### src/rtl/mul_div_unit.sv
// Iterative radix-2 RV32M multiply/divide unit between register-file read and write ports.
// Every operation takes DATA_WIDTH+1 cycles from the accepting edge to the done pulse.
module mul_div_unit #(
    parameter int DATA_WIDTH    = 32,
    parameter int ADDRESS_WIDTH = 5
) (
    input  logic                     clk,
    input  logic                     rst,
    input  logic                     start,
    input  logic [2:0]               funct3,
    input  logic [DATA_WIDTH-1:0]    op_a,
    input  logic [DATA_WIDTH-1:0]    op_b,
    input  logic [ADDRESS_WIDTH-1:0] rd_in,
    output logic                     busy,
    output logic                     done,
    output logic [DATA_WIDTH-1:0]    result,
    output logic [ADDRESS_WIDTH-1:0] rd_out
);

    localparam int W     = DATA_WIDTH;
    localparam int CNT_W = $clog2(DATA_WIDTH) + 1;

    typedef enum logic [1:0] {IDLE, CALC, FIN} state_t;

    state_t                   state, state_nxt;
    logic [CNT_W-1:0]         count;
    logic [2:0]               op_q;
    logic [ADDRESS_WIDTH-1:0] rd_q;
    logic                     neg_q;
    logic [W:0]               acc_hi;
    logic [W-1:0]             acc_lo;
    logic [W-1:0]             opnd;

    logic                     accept, last_iter;
    logic                     a_signed, b_signed, a_neg, b_neg, res_neg_in;
    logic signed [W-1:0]      a_sv, b_sv;
    logic [W-1:0]             mag_a, mag_b;
    logic [W:0]               mul_sum, div_shift;
    logic [W+1:0]             div_diff;
    logic [W:0]               hi_nxt;
    logic [W-1:0]             lo_nxt;
    logic [2*W-1:0]           prod_fix;
    logic [W-1:0]             quot_fix, rem_fix, fin_val;

    function automatic logic [W-1:0] cond_neg(input logic [W-1:0] v, input logic n);
        return n ? -v : v;
    endfunction

    function automatic logic [2*W-1:0] cond_neg2(input logic [2*W-1:0] v, input logic n);
        return n ? -v : v;
    endfunction

    assign accept    = start && ((state == IDLE) || (state == FIN));
    assign last_iter = (state == CALC) && (count == CNT_W'(1));

    always_ff @(posedge clk) begin
        if (!rst) state <= IDLE;
        else      state <= state_nxt;
    end

    always_comb begin
        state_nxt = state;
        busy      = 1'b0;
        done      = 1'b0;
        case (state)
            IDLE: if (start) state_nxt = CALC;
            CALC: begin
                busy = 1'b1;
                if (last_iter) state_nxt = FIN;
            end
            FIN: begin
                done      = 1'b1;
                state_nxt = start ? CALC : IDLE;
            end
            default: state_nxt = IDLE;
        endcase
    end

    // Operand decode: signedness per funct3, magnitudes and the sign the result must carry.
    assign a_sv     = op_a;
    assign b_sv     = op_b;
    assign a_signed = (funct3 != 3'b011) && (funct3 != 3'b101) && (funct3 != 3'b111);
    assign b_signed = (funct3 == 3'b000) || (funct3 == 3'b001) ||
                      (funct3 == 3'b100) || (funct3 == 3'b110);
    assign a_neg    = a_signed && (a_sv < 0);
    assign b_neg    = b_signed && (b_sv < 0);
    assign mag_a    = cond_neg(op_a, a_neg);
    assign mag_b    = cond_neg(op_b, b_neg);

    // A zero divisor keeps the quotient all ones, so the sign flip is suppressed for it.
    always_comb begin
        res_neg_in = a_neg ^ b_neg;
        if (funct3[2]) begin
            if (funct3[1]) res_neg_in = a_neg;
            else           res_neg_in = (op_b != '0) && (a_neg ^ b_neg);
        end
    end

    // One iteration: shift-add for multiply, restoring shift-subtract for divide.
    assign mul_sum   = acc_hi + (acc_lo[0] ? {1'b0, opnd} : '0);
    assign div_shift = {acc_hi[W-1:0], acc_lo[W-1]};
    assign div_diff  = {1'b0, div_shift} - {2'b00, opnd};

    always_comb begin
        if (op_q[2]) begin
            if (!div_diff[W+1]) begin
                hi_nxt = div_diff[W:0];
                lo_nxt = {acc_lo[W-2:0], 1'b1};
            end else begin
                hi_nxt = div_shift;
                lo_nxt = {acc_lo[W-2:0], 1'b0};
            end
        end else begin
            hi_nxt = {1'b0, mul_sum[W:1]};
            lo_nxt = {mul_sum[0], acc_lo[W-1:1]};
        end
    end

    assign prod_fix = cond_neg2({hi_nxt[W-1:0], lo_nxt}, neg_q);
    assign quot_fix = cond_neg(lo_nxt, neg_q);
    assign rem_fix  = cond_neg(hi_nxt[W-1:0], neg_q);

    always_comb begin
        case (op_q)
            3'b000:                fin_val = prod_fix[W-1:0];
            3'b001, 3'b010, 3'b011: fin_val = prod_fix[2*W-1:W];
            3'b100, 3'b101:        fin_val = quot_fix;
            default:               fin_val = rem_fix;
        endcase
    end

    always_ff @(posedge clk) begin
        if (!rst) begin
            count  <= '0;
            op_q   <= '0;
            rd_q   <= '0;
            neg_q  <= 1'b0;
            acc_hi <= '0;
            acc_lo <= '0;
            opnd   <= '0;
            result <= '0;
            rd_out <= '0;
        end else begin
            if (accept) begin
                op_q   <= funct3;
                rd_q   <= rd_in;
                neg_q  <= res_neg_in;
                acc_hi <= '0;
                acc_lo <= mag_a;
                opnd   <= mag_b;
                count  <= CNT_W'(DATA_WIDTH);
            end else if (state == CALC) begin
                acc_hi <= hi_nxt;
                acc_lo <= lo_nxt;
                if (count != '0) count <= count - CNT_W'(1);
            end
            if (last_iter) begin
                result <= fin_val;
                rd_out <= rd_q;
            end
        end
    end

endmodule

### config.mk
export PLATFORM = ihp-sg13g2
export DESIGN_NAME = mul_div_unit
export DESIGN_NICKNAME = d
export VERILOG_FILES = /design/src/rtl/mul_div_unit.sv
export SDC_FILE = /design/constraint.sdc
export NUM_CORES = 1
export LEC_CHECK = 0
export ABC_AREA = 1
export BUFFER_PORTS_ARGS = -buffer_cell sg13g2_buf_4
export CAP_MARGIN = 20
export CELL_PAD_IN_SITES_DETAIL_PLACEMENT = 1
export CELL_PAD_IN_SITES_GLOBAL_PLACEMENT = 2
export CORE_ASPECT_RATIO = 1.2
export CORE_UTILIZATION = 42
export CTS_BUF_LIST = sg13g2_buf_8
export CTS_CLUSTER_DIAMETER = 30
export CTS_CLUSTER_SIZE = 5
export DETAILED_ROUTE_END_ITERATION = 12
export PLACE_DENSITY = 0.94
export SLEW_MARGIN = 25
export SYNTH_ARGS = -nofsm -noshare
export SYNTH_HDL_FRONTEND = slang
export SYNTH_SLANG_ARGS = --single-unit
### constraint.sdc
create_clock -name clk -period 7.8 [get_ports clk]
set_input_delay 1.56 -clock clk [delete_from_list [all_inputs] [get_ports clk]]
set_output_delay 1.56 -clock clk [all_outputs]
set_load 0.02 [all_outputs]
Word level (Yosys, flattened, before mapping)

Cells that the tools add are included.

Word-level logic and storage cells: 87
Input bits: 75
Bits in registers: 151

Bitwise gates (word level): 2
$lt $le $gt $ge: 2
Multiplexer cells: 24
Add/subtract/negate cells: 8
Eq/ne operators: 16
Reductions and logical operators: 24

Operator list:

| kind                                                        | count |
|---|---|
| two-way mux 32 bit                                          | 8 |
| negation 32 bit                                             | 4 |
| one-hot mux 32 bit (3 select lines)                         | 1 |
| two-way mux 33 bit                                          | 2 |
| less-than comparator 32 x 1 -> 1 bit, second input constant | 2 |
| two-way mux 64 bit                                          | 1 |
| negation 64 bit                                             | 1 |
| subtractor 33 x 32 -> 34 bit                                | 1 |
| adder 33 x 32 -> 33 bit                                     | 1 |
| nonzero test 32 bit                                         | 1 |
| two-way mux 6 bit                                           | 3 |
| == test 3 bit, second input constant                        | 4 |
| logical AND 1 bit                                           | 7 |
| == test 3 x 1 -> 1 bit, second input constant               | 2 |
| == test 3 x 2 -> 1 bit, second input constant               | 2 |
| == test 6 x 1 -> 1 bit, second input constant               | 1 |
| zero test 3 bit                                             | 2 |
| two-way mux 1 bit                                           | 6 |
| inequality test 3 bit, second input constant                | 2 |
| one-hot mux 2 bit (3 select lines)                          | 1 |
| AND reduction 2 bit                                         | 3 |
| nonzero test 6 bit                                          | 1 |
| subtractor 6 x 1 -> 6 bit, second input constant            | 1 |
| logical OR 1 bit                                            | 4 |
| 11 further kinds                                            | 15 |

Depth between registers and ports, before layout

Gate-level depths: netlist of run 1.

Depth after elaboration: 9
Mapped depth: 48

Worst setup path before layout of run 1

OpenSTA, ideal clock, no wires.

Kind: input -> register
Start point: input op_b[0]
End point: register opnd[31]
Required time: 7.670 ns
Buffers on the path: 1
Path slack: 3.678 ns
Stages on the path: 35
Arrival time: 3.992 ns
Library setup time: 0.130 ns
Path through: buf_8 > nor3_2 > nand2_2 > nor2_2 > inv_1 > nor3_2 > nand3_1 > nor2_2 > inv_1 > nor3_2 > nand2_2 > nor2_2 > inv_2 > nor2_2 > inv_1 > nor3_2 > nand2_2 > nor2_2 > inv_2 > nor2_1 > inv_2 > nor3_2 > nand2b_2 > nor2_2 > inv_1 > nor2_1 > inv_2 > nor3_2 > nand2b_2 > nor2_2 > inv_1 > nor3_2 > nand3b_1 > nand3_1 > o21ai_1

Longest elaborated chain between the ends: 3
Elaborated cells between the ends (all ways): 4

Ends and longest elaborated chain:

| item                                 | RTL line | text |
|---|---|---|
| start: declaration                   | 12       | `input logic [DATA_WIDTH-1:0] op_b,` |
| less-than comparator 32 x 1 -> 1 bit | 86       | `assign b_neg = b_signed && (b_sv < 0);` |
| logical AND 1 bit                    | 86       |  |
| two-way mux 32 bit (*)               | 46       | `return n ? -v : v;` |
| end signal: assignment               | 150      | `opnd <= mag_b;` |
| end: declaration                     | 32       | `logic [W-1:0] opnd;` |

Mark *: on every way between the ends. The rest lies on a longest branch, timed or not.
A chain may end at the register's enable or synchronous reset.

Worst setup path after layout of run 1

Start point: register acc_hi[0]
End point: register result[22]

Longest elaborated chain between the ends: 6
Elaborated cells between the ends (all ways): 13

Ends and longest elaborated chain:

| item                                                     | RTL line | text |
|---|---|---|
| start: declaration                                       | 30       | `logic [W:0] acc_hi;` |
| start signal: assignment                                 | 153      | `acc_hi <= hi_nxt;` |
| subtractor 33 x 32 -> 34 bit                             | 102      | `assign div_diff = {1'b0, div_shift} - {2'b00, opnd};` |
| two-way mux 1 bit or two-way mux 33 bit (tied branches)  | 106      | `if (!div_diff[W+1]) begin` |
| two-way mux 32 bit or two-way mux 33 bit (tied branches) | 105      | `if (op_q[2]) begin` |
| negation 64 bit or negation 32 bit (tied branches)       | 50, 46   |  |
| two-way mux 64 bit or two-way mux 32 bit (tied branches) | 50, 46   |  |
| one-hot mux 32 bit (3 select lines) (*)                  | 124      | `case (op_q)` |
| end signal: assignment                                   | 158      | `result <= fin_val;` |
| end: declaration                                         | 16       | `output logic [DATA_WIDTH-1:0] result,` |

Marked as above.

==> impl_table.tex, run 1 <==
\begin{tabular}{lr}
\hline
Metric & Value \\
\hline
\multicolumn{2}{l}{\textbf{Logic synthesis}} \\
\quad Warnings from Yosys & 1 \\
\quad Synth Flop Type & dfrbpq\_1 \\
\quad Mapped Avg Cell Area & 11.8 µm² \\
\quad Cell accounting for the most synthesized area & dfrbpq\_1 \\
\quad Synth cell count leaders & o21ai\_1, a21oi\_1, nand2\_1 \\
\quad Number of synthesized register bits & 151 \\
\quad Synth top area share & between 20\% and 30\% \\
\quad Most frequent cell after synthesis & o21ai\_1 \\
\quad Top area cells in the synthesized netlist & dfrbpq\_1, o21ai\_1, a21oi\_1 \\
\quad Sequential cell area fraction in the yosys report & 27.8\% \\
\quad Syn Inst Count & $\sim$2300 \\
\quad Unique cell type count in the Yosys netlist & 40 \\
\quad Cell area after technology mapping & 26600 µm² \\
\multicolumn{2}{l}{\textbf{Status}} \\
\quad Outcome & finished with violations \\
\quad Violations in the final reports & fanout limit \\
\multicolumn{2}{l}{\textbf{STA}} \\
\quad RSZ-0062 raised after global routing & false \\
\quad Shortest clock period the worst path allows after layout & 4.54 ns \\
\quad Number of slew-limit violations in the final report & 0 \\
\quad Setup clock skew after layout & around 0.008 ns \\
\quad Worst slew pin tran & 0.580 ns \\
\quad Fmax & approximately 0.22 GHz \\
\quad Final-layout setup total negative slack & 0 ns \\
\quad Ratio of final minimum period to clock period & 58.1\% \\
\quad Max-fanout violation count & 1 \\
\quad Final Hold Vio Count & 0 \\
\quad Worst relative slew slack & roughly three quarters \\
\quad Number of setup violations in the final report & 0 \\
\multicolumn{2}{l}{\textbf{Routing}} \\
\quad Post-Route WL & 70.7 mm \\
\quad Post-detailed-route via-to-cell ratio & $\sim$6.0 \\
\quad Avg WL per Cell & 27.5 µm \\
\quad Starting DRC count in detailed routing & between 700 and 800 \\
\quad Number of design rule violations left after detail routing & 0 \\
\quad DRT antenna net count & 0 \\
\quad Via count & 15509 \\
\quad Length of the first detailed-routing pass in iterations & 5 \\
\multicolumn{2}{l}{\textbf{Cells and area}} \\
\quad Ratio of cells with drive above 1 in the final layout & 14.3\% \\
\quad Layout fillers & 4856 \\
\quad Layout Nets & 2638 \\
\quad Layout overhead on the synthesized area & 10.7\% \\
\quad Ant diodes & 0 \\
\multicolumn{2}{l}{\textbf{Floorplanning}} \\
\quad Initial Utilization & 42.6\% \\
\quad DIE HEIGHT & roughly 310 µm \\
\quad Die area & 82300 µm² \\
\quad Die boundary width & between 200 and 300 µm \\
\quad Boundary Pins & 114 \\
\quad Number of well-tap cells placed & 0 \\
\quad Core outline area & 62400 µm² \\
\quad Total number of placement rows & 72 \\
\multicolumn{2}{l}{\textbf{Global route}} \\
\quad Number of antenna violations at the first check in global routing & 0 \\
\quad Wire length of the first global-routing pass & $\sim$110 mm \\
\quad Pin count of the biggest net entering global routing & 17 \\
\quad Number of global-route vias before repair & 15740 \\
\quad Global routing usage summed across all routing layers & between 10 and 15\% \\
\quad Global route overflow & 0 \\
\multicolumn{2}{l}{\textbf{Pwr}} \\
\quad Part of the total power dissipated in sequential elements & 42.4\% \\
\quad Total power after layout & roughly 2700 µW \\
\quad Standby leakage power & between 1.5 and 2 µW \\
\quad Power Density & 92.5 nW/µm² \\
\quad Worst IR drop on VDD & between 4 and 5 mV \\
\quad Switching share of power & 31.8\% \\
\quad Clk network pwr share & 27.1\% \\
\quad Power dissipated by switching net loads & 866 µW \\
\quad Combinational power share & between 30\% and 40\% \\
\quad Cell-internal power & 1860 µW \\
\multicolumn{2}{l}{\textbf{Clock network}} \\
\quad Total clock sinks & 151 \\
\quad Clock input transition at the sequential cells of the worst setup and hold paths & 0.03 ns \\
\quad Cell chosen for the clock root & buf\_8 \\
\quad Setup fix buffers added after clock tree synthesis & 0 \\
\quad Maximum count of clock buffers along a single path & 3 \\
\quad Resized cells post-CTS & 0 \\
\quad TritonCTS clock tree & done \\
\quad Clock insertion delay at the later pin of the skew report & between 0.3 and 0.4 ns \\
\quad Cts-stage hold buffer count & 0 \\
\quad Deepest level of the CTS H-tree & 5 \\
\quad CTS buffer count & 49 \\
\multicolumn{2}{l}{\textbf{Setup path}} \\
\quad Startpoint class of the critical path & flip-flop \\
\quad Critical path arrival & 4.72 ns \\
\quad Crit path capture type & flip-flop \\
\quad Kind of critical path & flip-flop to flip-flop \\
\quad Buffers and inverters on the worst path & 5 \\
\quad Max Fanout on Critical Path & 8 \\
\quad Maximum single-stage delay on the critical path & 0.29 ns \\
\quad Slowest stage cell, crit path & nor2b\_1 \\
\quad CP dominant cell by count & nand2\_2 \\
\quad Required time at the endpoint of the critical path & 7.99 ns \\
\quad Family of cells with the greatest summed delay on the critical path & simple AND/OR/NAND/NOR gates \\
\multicolumn{2}{l}{\textbf{Placed design}} \\
\quad Last weighted congestion value of the routability-driven placer & 0.521 \\
\quad Quantity of I/O buffers inserted on ports & $\sim$110 \\
\quad Placed wire-length estimate after detailed placement & just under 60 mm \\
\multicolumn{2}{l}{\textbf{Hold path}} \\
\quad Worst hold-check path type & flip-flop to flip-flop \\
\multicolumn{2}{l}{\textbf{Flow run}} \\
\quad Max cap viols & 0 \\
\hline
\end{tabular}
## power by group through the flow
stage               clock, µW  combinational [µW]  sequential [µW]
CTS                       744                 822             1160
floorplan                   0                 657             1150
finish                    740                 831             1160
global route              783                 921             1160
global placement            0                 795             1160
detailed placement          0                 816             1170
## through the flow
step           instances  hold WS, ns  area, µm²  worst slack (ns)  utilization, %
3_3_place_gp        2512        0.277      28300              3.15            45.3
4_1_cts             2570        0.295      29500              3.36            47.2
6_report            2570        0.291      29500              3.26            47.2
2_1_floorplan       2400        0.270      27700              3.68               -
5_1_grt             2570        0.309      29500              2.82            47.2
3_5_place_dp        2512        0.286      28300              3.03            45.3
## sequential cells by signal (all words and copies together), names as in the netlist
name / cells
state: 2
neg_q: 1
acc_lo: 32
rd_q: 5
op_q: 3
rd_out: 5
acc_hi: 33
count: 6
result: 32
opnd: 32
## area by class of cell
class                           instances  area [µm²]  share of cell area (%)
Sequential cell                       151        7400                    25.1
Multi-Input combinational cell       1676       15500                    52.6
Clock buffer                           49        1160                    3.92
Inverter                              291        1700                    5.75
Tie cell                              151        1100                    3.72
Clock inverter                          9        49.0                   0.166
Timing Repair Buffer                  243        2580                    8.76
## metal layers
layer | track usage (%) | vias up | wire length [µm]
Metal3 | 15.9 | 380 | 27400
Metal2 | 29.7 | 7164 | 40300
Metal5 | 0 | - | 80
Metal4 | 0.512 | 14 | 2900
Metal1 | - | 7951 | -
## worst min-delay path: cells and delay by family, from the launching register on
| family | cells | cell delay, ns |
|---|---|---|
| AOI/OAI and AO/OA | 1 | 0.05 |
| buffers and inverters | 1 | 0.04 |
| DFF | 1 | 0.16 |
## placed cells by master, fill, tap and decap left out, types with 3 or more instances in the layout
cell / n
tiehi: 151
dfrbpq_1: 151
nand3b_1: 31
nor2_1: 210
nor2b_2: 6
nor2_2: 29
xor2_1: 17
nand4_1: 6
nor2b_1: 32
buf_1: 130
nor4_1: 5
a21o_1: 11
a22oi_1: 5
nand3_1: 149
a21oi_1: 284
a21oi_2: 13
nand2_1: 266
xnor2_1: 65
and3_1: 3
buf_4: 113
a221oi_1: 11
nand2b_2: 9
nor3_2: 11
nand2b_1: 43
buf_8: 49
o21ai_1: 313
inv_4: 10
nand2_2: 100
inv_1: 264
nor3_1: 41
and2_1: 12
inv_2: 25
## worst paths after layout
path,slack (ns),cells after the start,from,to
worst min register to register,0.29,2,rd_q[1],rd_out[1]
worst min-delay path,0.29,2,rd_q[1],rd_out[1]
worst max-delay path,3.26,42,acc_hi[0],result[22]
worst max register to register,3.26,42,acc_hi[0],result[22]
## cells by family after synthesis
logic type                count (synthesis)  synth area share [%]
other                                     1                0.0273
xor gates and xnor gates                 82                  4.47
AOI/OAI and AO/OA                       637                  22.4
buffers and inverters                   422                  14.0
and+or+nand+nor                         957                  31.4
DFF                                     151                  27.8
Power figures use the tool's default switching activity.
==> run 2: changes to the inputs <==
--- a/config.mk
+++ b/config.mk
@@ -11,12 +11,12 @@
 export CELL_PAD_IN_SITES_DETAIL_PLACEMENT = 1
 export CELL_PAD_IN_SITES_GLOBAL_PLACEMENT = 2
 export CORE_ASPECT_RATIO = 1.2
-export CORE_UTILIZATION = 42
+export CORE_UTILIZATION = 35
 export CTS_BUF_LIST = sg13g2_buf_8
 export CTS_CLUSTER_DIAMETER = 30
 export CTS_CLUSTER_SIZE = 5
 export DETAILED_ROUTE_END_ITERATION = 12
-export PLACE_DENSITY = 0.94
+export PLACE_DENSITY = 0.84
 export SLEW_MARGIN = 25
 export SYNTH_ARGS = -nofsm -noshare
 export SYNTH_HDL_FRONTEND = slang
==> constraint.sdc (replaced) <==
create_clock -name clk -period 3.9 [get_ports clk]
set_input_delay 0.78 -clock clk [delete_from_list [all_inputs] [get_ports clk]]
set_output_delay 0.78 -clock clk [all_outputs]
set_load 0.02 [all_outputs]
==> run 2 against run 1 <==
Against the previous run:
- critical path type unchanged
- critical path depth is 1 higher
- utilization is 6.4 points lower
- die area is 17% higher
- power is 110% higher
- hold slack better by 0.0079 ns
- the flow still finishes with violations (fanout limit)
- combinational power is 120% higher
- sequential share of layout area is 0.93 points lower
- wire length is 4.1% higher
- clock power is 97% higher
- final cell count is 4.9% higher
==> impl_table.tex, run 2 (synthesized netlist as in run 1, its figures left out) <==
\begin{tabular}{lr}
\hline
Metric & Value \\
\hline
\multicolumn{2}{l}{\textbf{Floorplanning}} \\
\quad Die boundary width & 287 µm (+8.3\%) \\
\quad Initial Utilization & 35.5\% (-7.2 points) \\
\quad DIE HEIGHT & 337 µm (+8.5\%) \\
\quad Die area & 96700 µm² (+17\%) \\
\quad Number of well-tap cells placed & 0 (unchanged) \\
\quad Core outline area & 75100 µm² (+20\%) \\
\quad Total number of placement rows & 79 (+9.7\%) \\
\quad Boundary Pins & 114 (unchanged) \\
\multicolumn{2}{l}{\textbf{Setup path}} \\
\quad Crit path capture type & flip-flop \\
\quad Maximum single-stage delay on the critical path & 0.21 ns (-0.08 ns) \\
\quad Required time at the endpoint of the critical path & 4.09 ns (-3.90 ns) \\
\quad Critical path arrival & 3.88 ns (-0.84 ns) \\
\quad Kind of critical path & flip-flop to flip-flop \\
\quad CP dominant cell by count & nand2\_2 \\
\quad Startpoint class of the critical path & flip-flop \\
\quad Slowest stage cell, crit path & dfrbpq\_2 \\
\quad Register-to-Register Path Depth & 43 (+2.4\%) \\
\quad Max Fanout on Critical Path & 4 (-4) \\
\multicolumn{2}{l}{\textbf{STA}} \\
\quad Number of slew-limit violations in the final report & 0 (unchanged) \\
\quad Number of setup violations in the final report & 0 (unchanged) \\
\quad Setup clock skew after layout & 0.0127 ns (+0.00460 ns) \\
\quad Worst relative slew slack & 80.7\% (+3.8 points) \\
\quad Ratio of final minimum period to clock period & 94.7\% (+37 points) \\
\quad Shortest clock period the worst path allows after layout & 3.69 ns (-0.843 ns) \\
\quad RSZ-0062 raised after global routing & true \\
\quad Worst slew pin tran & 0.485 ns (-0.0952 ns) \\
\quad Max-fanout violation count & 1 (unchanged) \\
\quad Fmax & 0.271 GHz (+23\%) \\
\quad Final Hold Vio Count & 0 (unchanged) \\
\multicolumn{2}{l}{\textbf{Cells and area}} \\
\quad Ant diodes & 0 (unchanged) \\
\quad Most flop-heavy register & acc\_hi \\
\quad Layout overhead on the synthesized area & 15.2\% \\
\quad Max reg flops & 33 (unchanged) \\
\quad Final design area excluding fillers & 30700 µm² (+4.0\%) \\
\quad Most frequent cells in the layout & o21ai\_1, a21oi\_1, inv\_1 \\
\quad Most common cell after layout, fill and taps aside & o21ai\_1 \\
\quad Layout Nets & 2763 (+4.7\%) \\
\quad Ratio of cells with drive above 1 in the final layout & 15.7\% (+1.4 points) \\
\multicolumn{2}{l}{\textbf{Hold path}} \\
\quad Worst hold-check path type & flip-flop to flip-flop \\
\quad Number of cells traversed by the worst hold path & 2 (unchanged) \\
\multicolumn{2}{l}{\textbf{Pwr}} \\
\quad Combinational power share & 33.0\% (+2.5 points) \\
\quad Power dissipated by switching net loads & 1780 µW (+110\%) \\
\quad Worst IR drop on VDD & 5.83 mV (+36\%) \\
\quad Power Density & 184 nW/µm² (+98\%) \\
\quad Cell-internal power & 3850 µW (+110\%) \\
\quad Total power after layout & 5630 µW (+110\%) \\
\quad Switching share of power & 31.6\% (-0.11 points) \\
\quad Standby leakage power & 2.63 µW (+37\%) \\
\quad Part of the total power dissipated in sequential elements & 41.1\% (-1.3 points) \\
\quad Clk network pwr share & 26.0\% (-1.1 points) \\
\multicolumn{2}{l}{\textbf{Clock network}} \\
\quad Maximum count of clock buffers along a single path & 3 (unchanged) \\
\quad Cell chosen for the clock root & buf\_8 \\
\quad TritonCTS clock tree & done \\
\quad CTS buffer count & 49 (unchanged) \\
\quad Deepest level of the CTS H-tree & 5 (unchanged) \\
\quad Clock insertion delay at the later pin of the skew report & 0.32 ns (about the same) \\
\quad Total clock sinks & 151 (unchanged) \\
\quad Clock input transition at the sequential cells of the worst setup and hold paths & 0.03 ns (about the same) \\
\multicolumn{2}{l}{\textbf{Flow run}} \\
\quad Max cap viols & 0 (unchanged) \\
\multicolumn{2}{l}{\textbf{Global route}} \\
\quad Wire length of the first global-routing pass & 112 mm (+3.2\%) \\
\quad Global route overflow & 0 (unchanged) \\
\quad Number of antenna violations at the first check in global routing & 0 (unchanged) \\
\quad Number of global-route vias before repair & 16241 (+3.2\%) \\
\quad Global routing usage summed across all routing layers & 9.88\% (-1.3 points) \\
\quad Pin count of the biggest net entering global routing & 17 (unchanged) \\
\multicolumn{2}{l}{\textbf{Status}} \\
\quad Outcome & finished with violations \\
\quad Violations in the final reports & fanout limit \\
\multicolumn{2}{l}{\textbf{Placed design}} \\
\quad Last weighted congestion value of the routability-driven placer & 0.510 (-2.2\%) \\
\quad Placed wire-length estimate after detailed placement & 61.9 mm (+4.4\%) \\
\quad Placed cell areas & 28900 µm² (+2.3\%) \\
\quad Quantity of I/O buffers inserted on ports & 113 (unchanged) \\
\multicolumn{2}{l}{\textbf{Routing}} \\
\quad Avg WL per Cell & 27.3 µm (-0.71\%) \\
\quad Routed wl Metal3 & 29.2 mm (+6.4\%) \\
\quad Post-detailed-route via-to-cell ratio & 5.91 (-2.0\%) \\
\quad Via count & 15931 (+2.7\%) \\
\quad Routed length on Metal4 & 2.71 mm (-6.6\%) \\
\quad Starting DRC count in detailed routing & 935 (+22\%) \\
\quad Post-Route WL & 73.6 mm (+4.1\%) \\
\quad Wire length on Metal2 & 41.8 mm (+3.5\%) \\
\quad DRT antenna net count & 0 (unchanged) \\
\quad Number of design rule violations left after detail routing & 0 (unchanged) \\
\quad Length of the first detailed-routing pass in iterations & 6 (+1) \\
\hline
\end{tabular}
## run 2: cell count changes in the layout (fill, tap and decap cells not counted), sizes merged
cell and delta:
buf +125
## run 2: per-layer routing
metal   global-route usage, %  vias to the layer above  share of wire, %
Metal1                      -                     8224                 -
Metal2                   26.0                     7385                57
Metal3                   14.3                      320                40
Metal4                  0.290                        2               3.7
Metal5                      0                        -            0.0014
## run 2: layout make-up
cell class                      count  area, µm²
Inverter                          291       1700
Clock inverter                      9       49.0
Tie cell                          151       1100
Multi-Input combinational cell   1676      15600
Fill cell                        5904      44400
Clock buffer                       49       1160
Timing Repair Buffer              368       3650
Sequential cell                   151       7410
## run 2: final timing paths
path,from,to,slack (ns)
setup / recovery,acc_hi[0],result[25],0.21
setup reg to reg,acc_hi[0],result[25],0.21
hold reg to reg,rd_q[4],rd_out[4],0.30
hold / removal,rd_q[4],rd_out[4],0.30
## run 2: metrics by stage
step | utilization, % | TNS (ns) | instances | hold slack [ns] | worst slack (ns)
floorplan | - | 0 | 2400 | 0.270 | 0.558
global placement | 38.5 | 0 | 2594 | 0.283 | 0.0199
detailed placement | 38.5 | -0.211 | 2594 | 0.295 | -0.0714
CTS | 40.1 | 0 | 2652 | 0.303 | 0.00779
global route | 40.8 | -0.344 | 2695 | 0.312 | -0.0820
finish | 40.8 | 0 | 2695 | 0.298 | 0.207
## run 2: timing repair
item,4_1_cts,5_1_grt
pin swaps,0,31
endpoints found under the setup margin,1,30
setup buffers,0,43
hold buffers,0,0
gates resized for setup,1,44
## run 2: critical path, delay by kind of cell (launching register included)
family / cells / cell delay (ns)
buffers and inverters: 5 / 0.48
xor gates and xnor gates: 1 / 0.07
AOI/OAI and AO/OA: 4 / 0.36
and+or+nand+nor: 33 / 2.43
DFF: 1 / 0.21
## run 2: power groups by stage
stage	sequential, µW	combinational [µW]	clock [µW]
after floorplan	2300	1310	0
after global placement	2330	1710	0
after detailed placement	2330	1750	0
after CTS	2310	1760	1490
after global routing	2320	2050	1560
final	2310	1860	1460
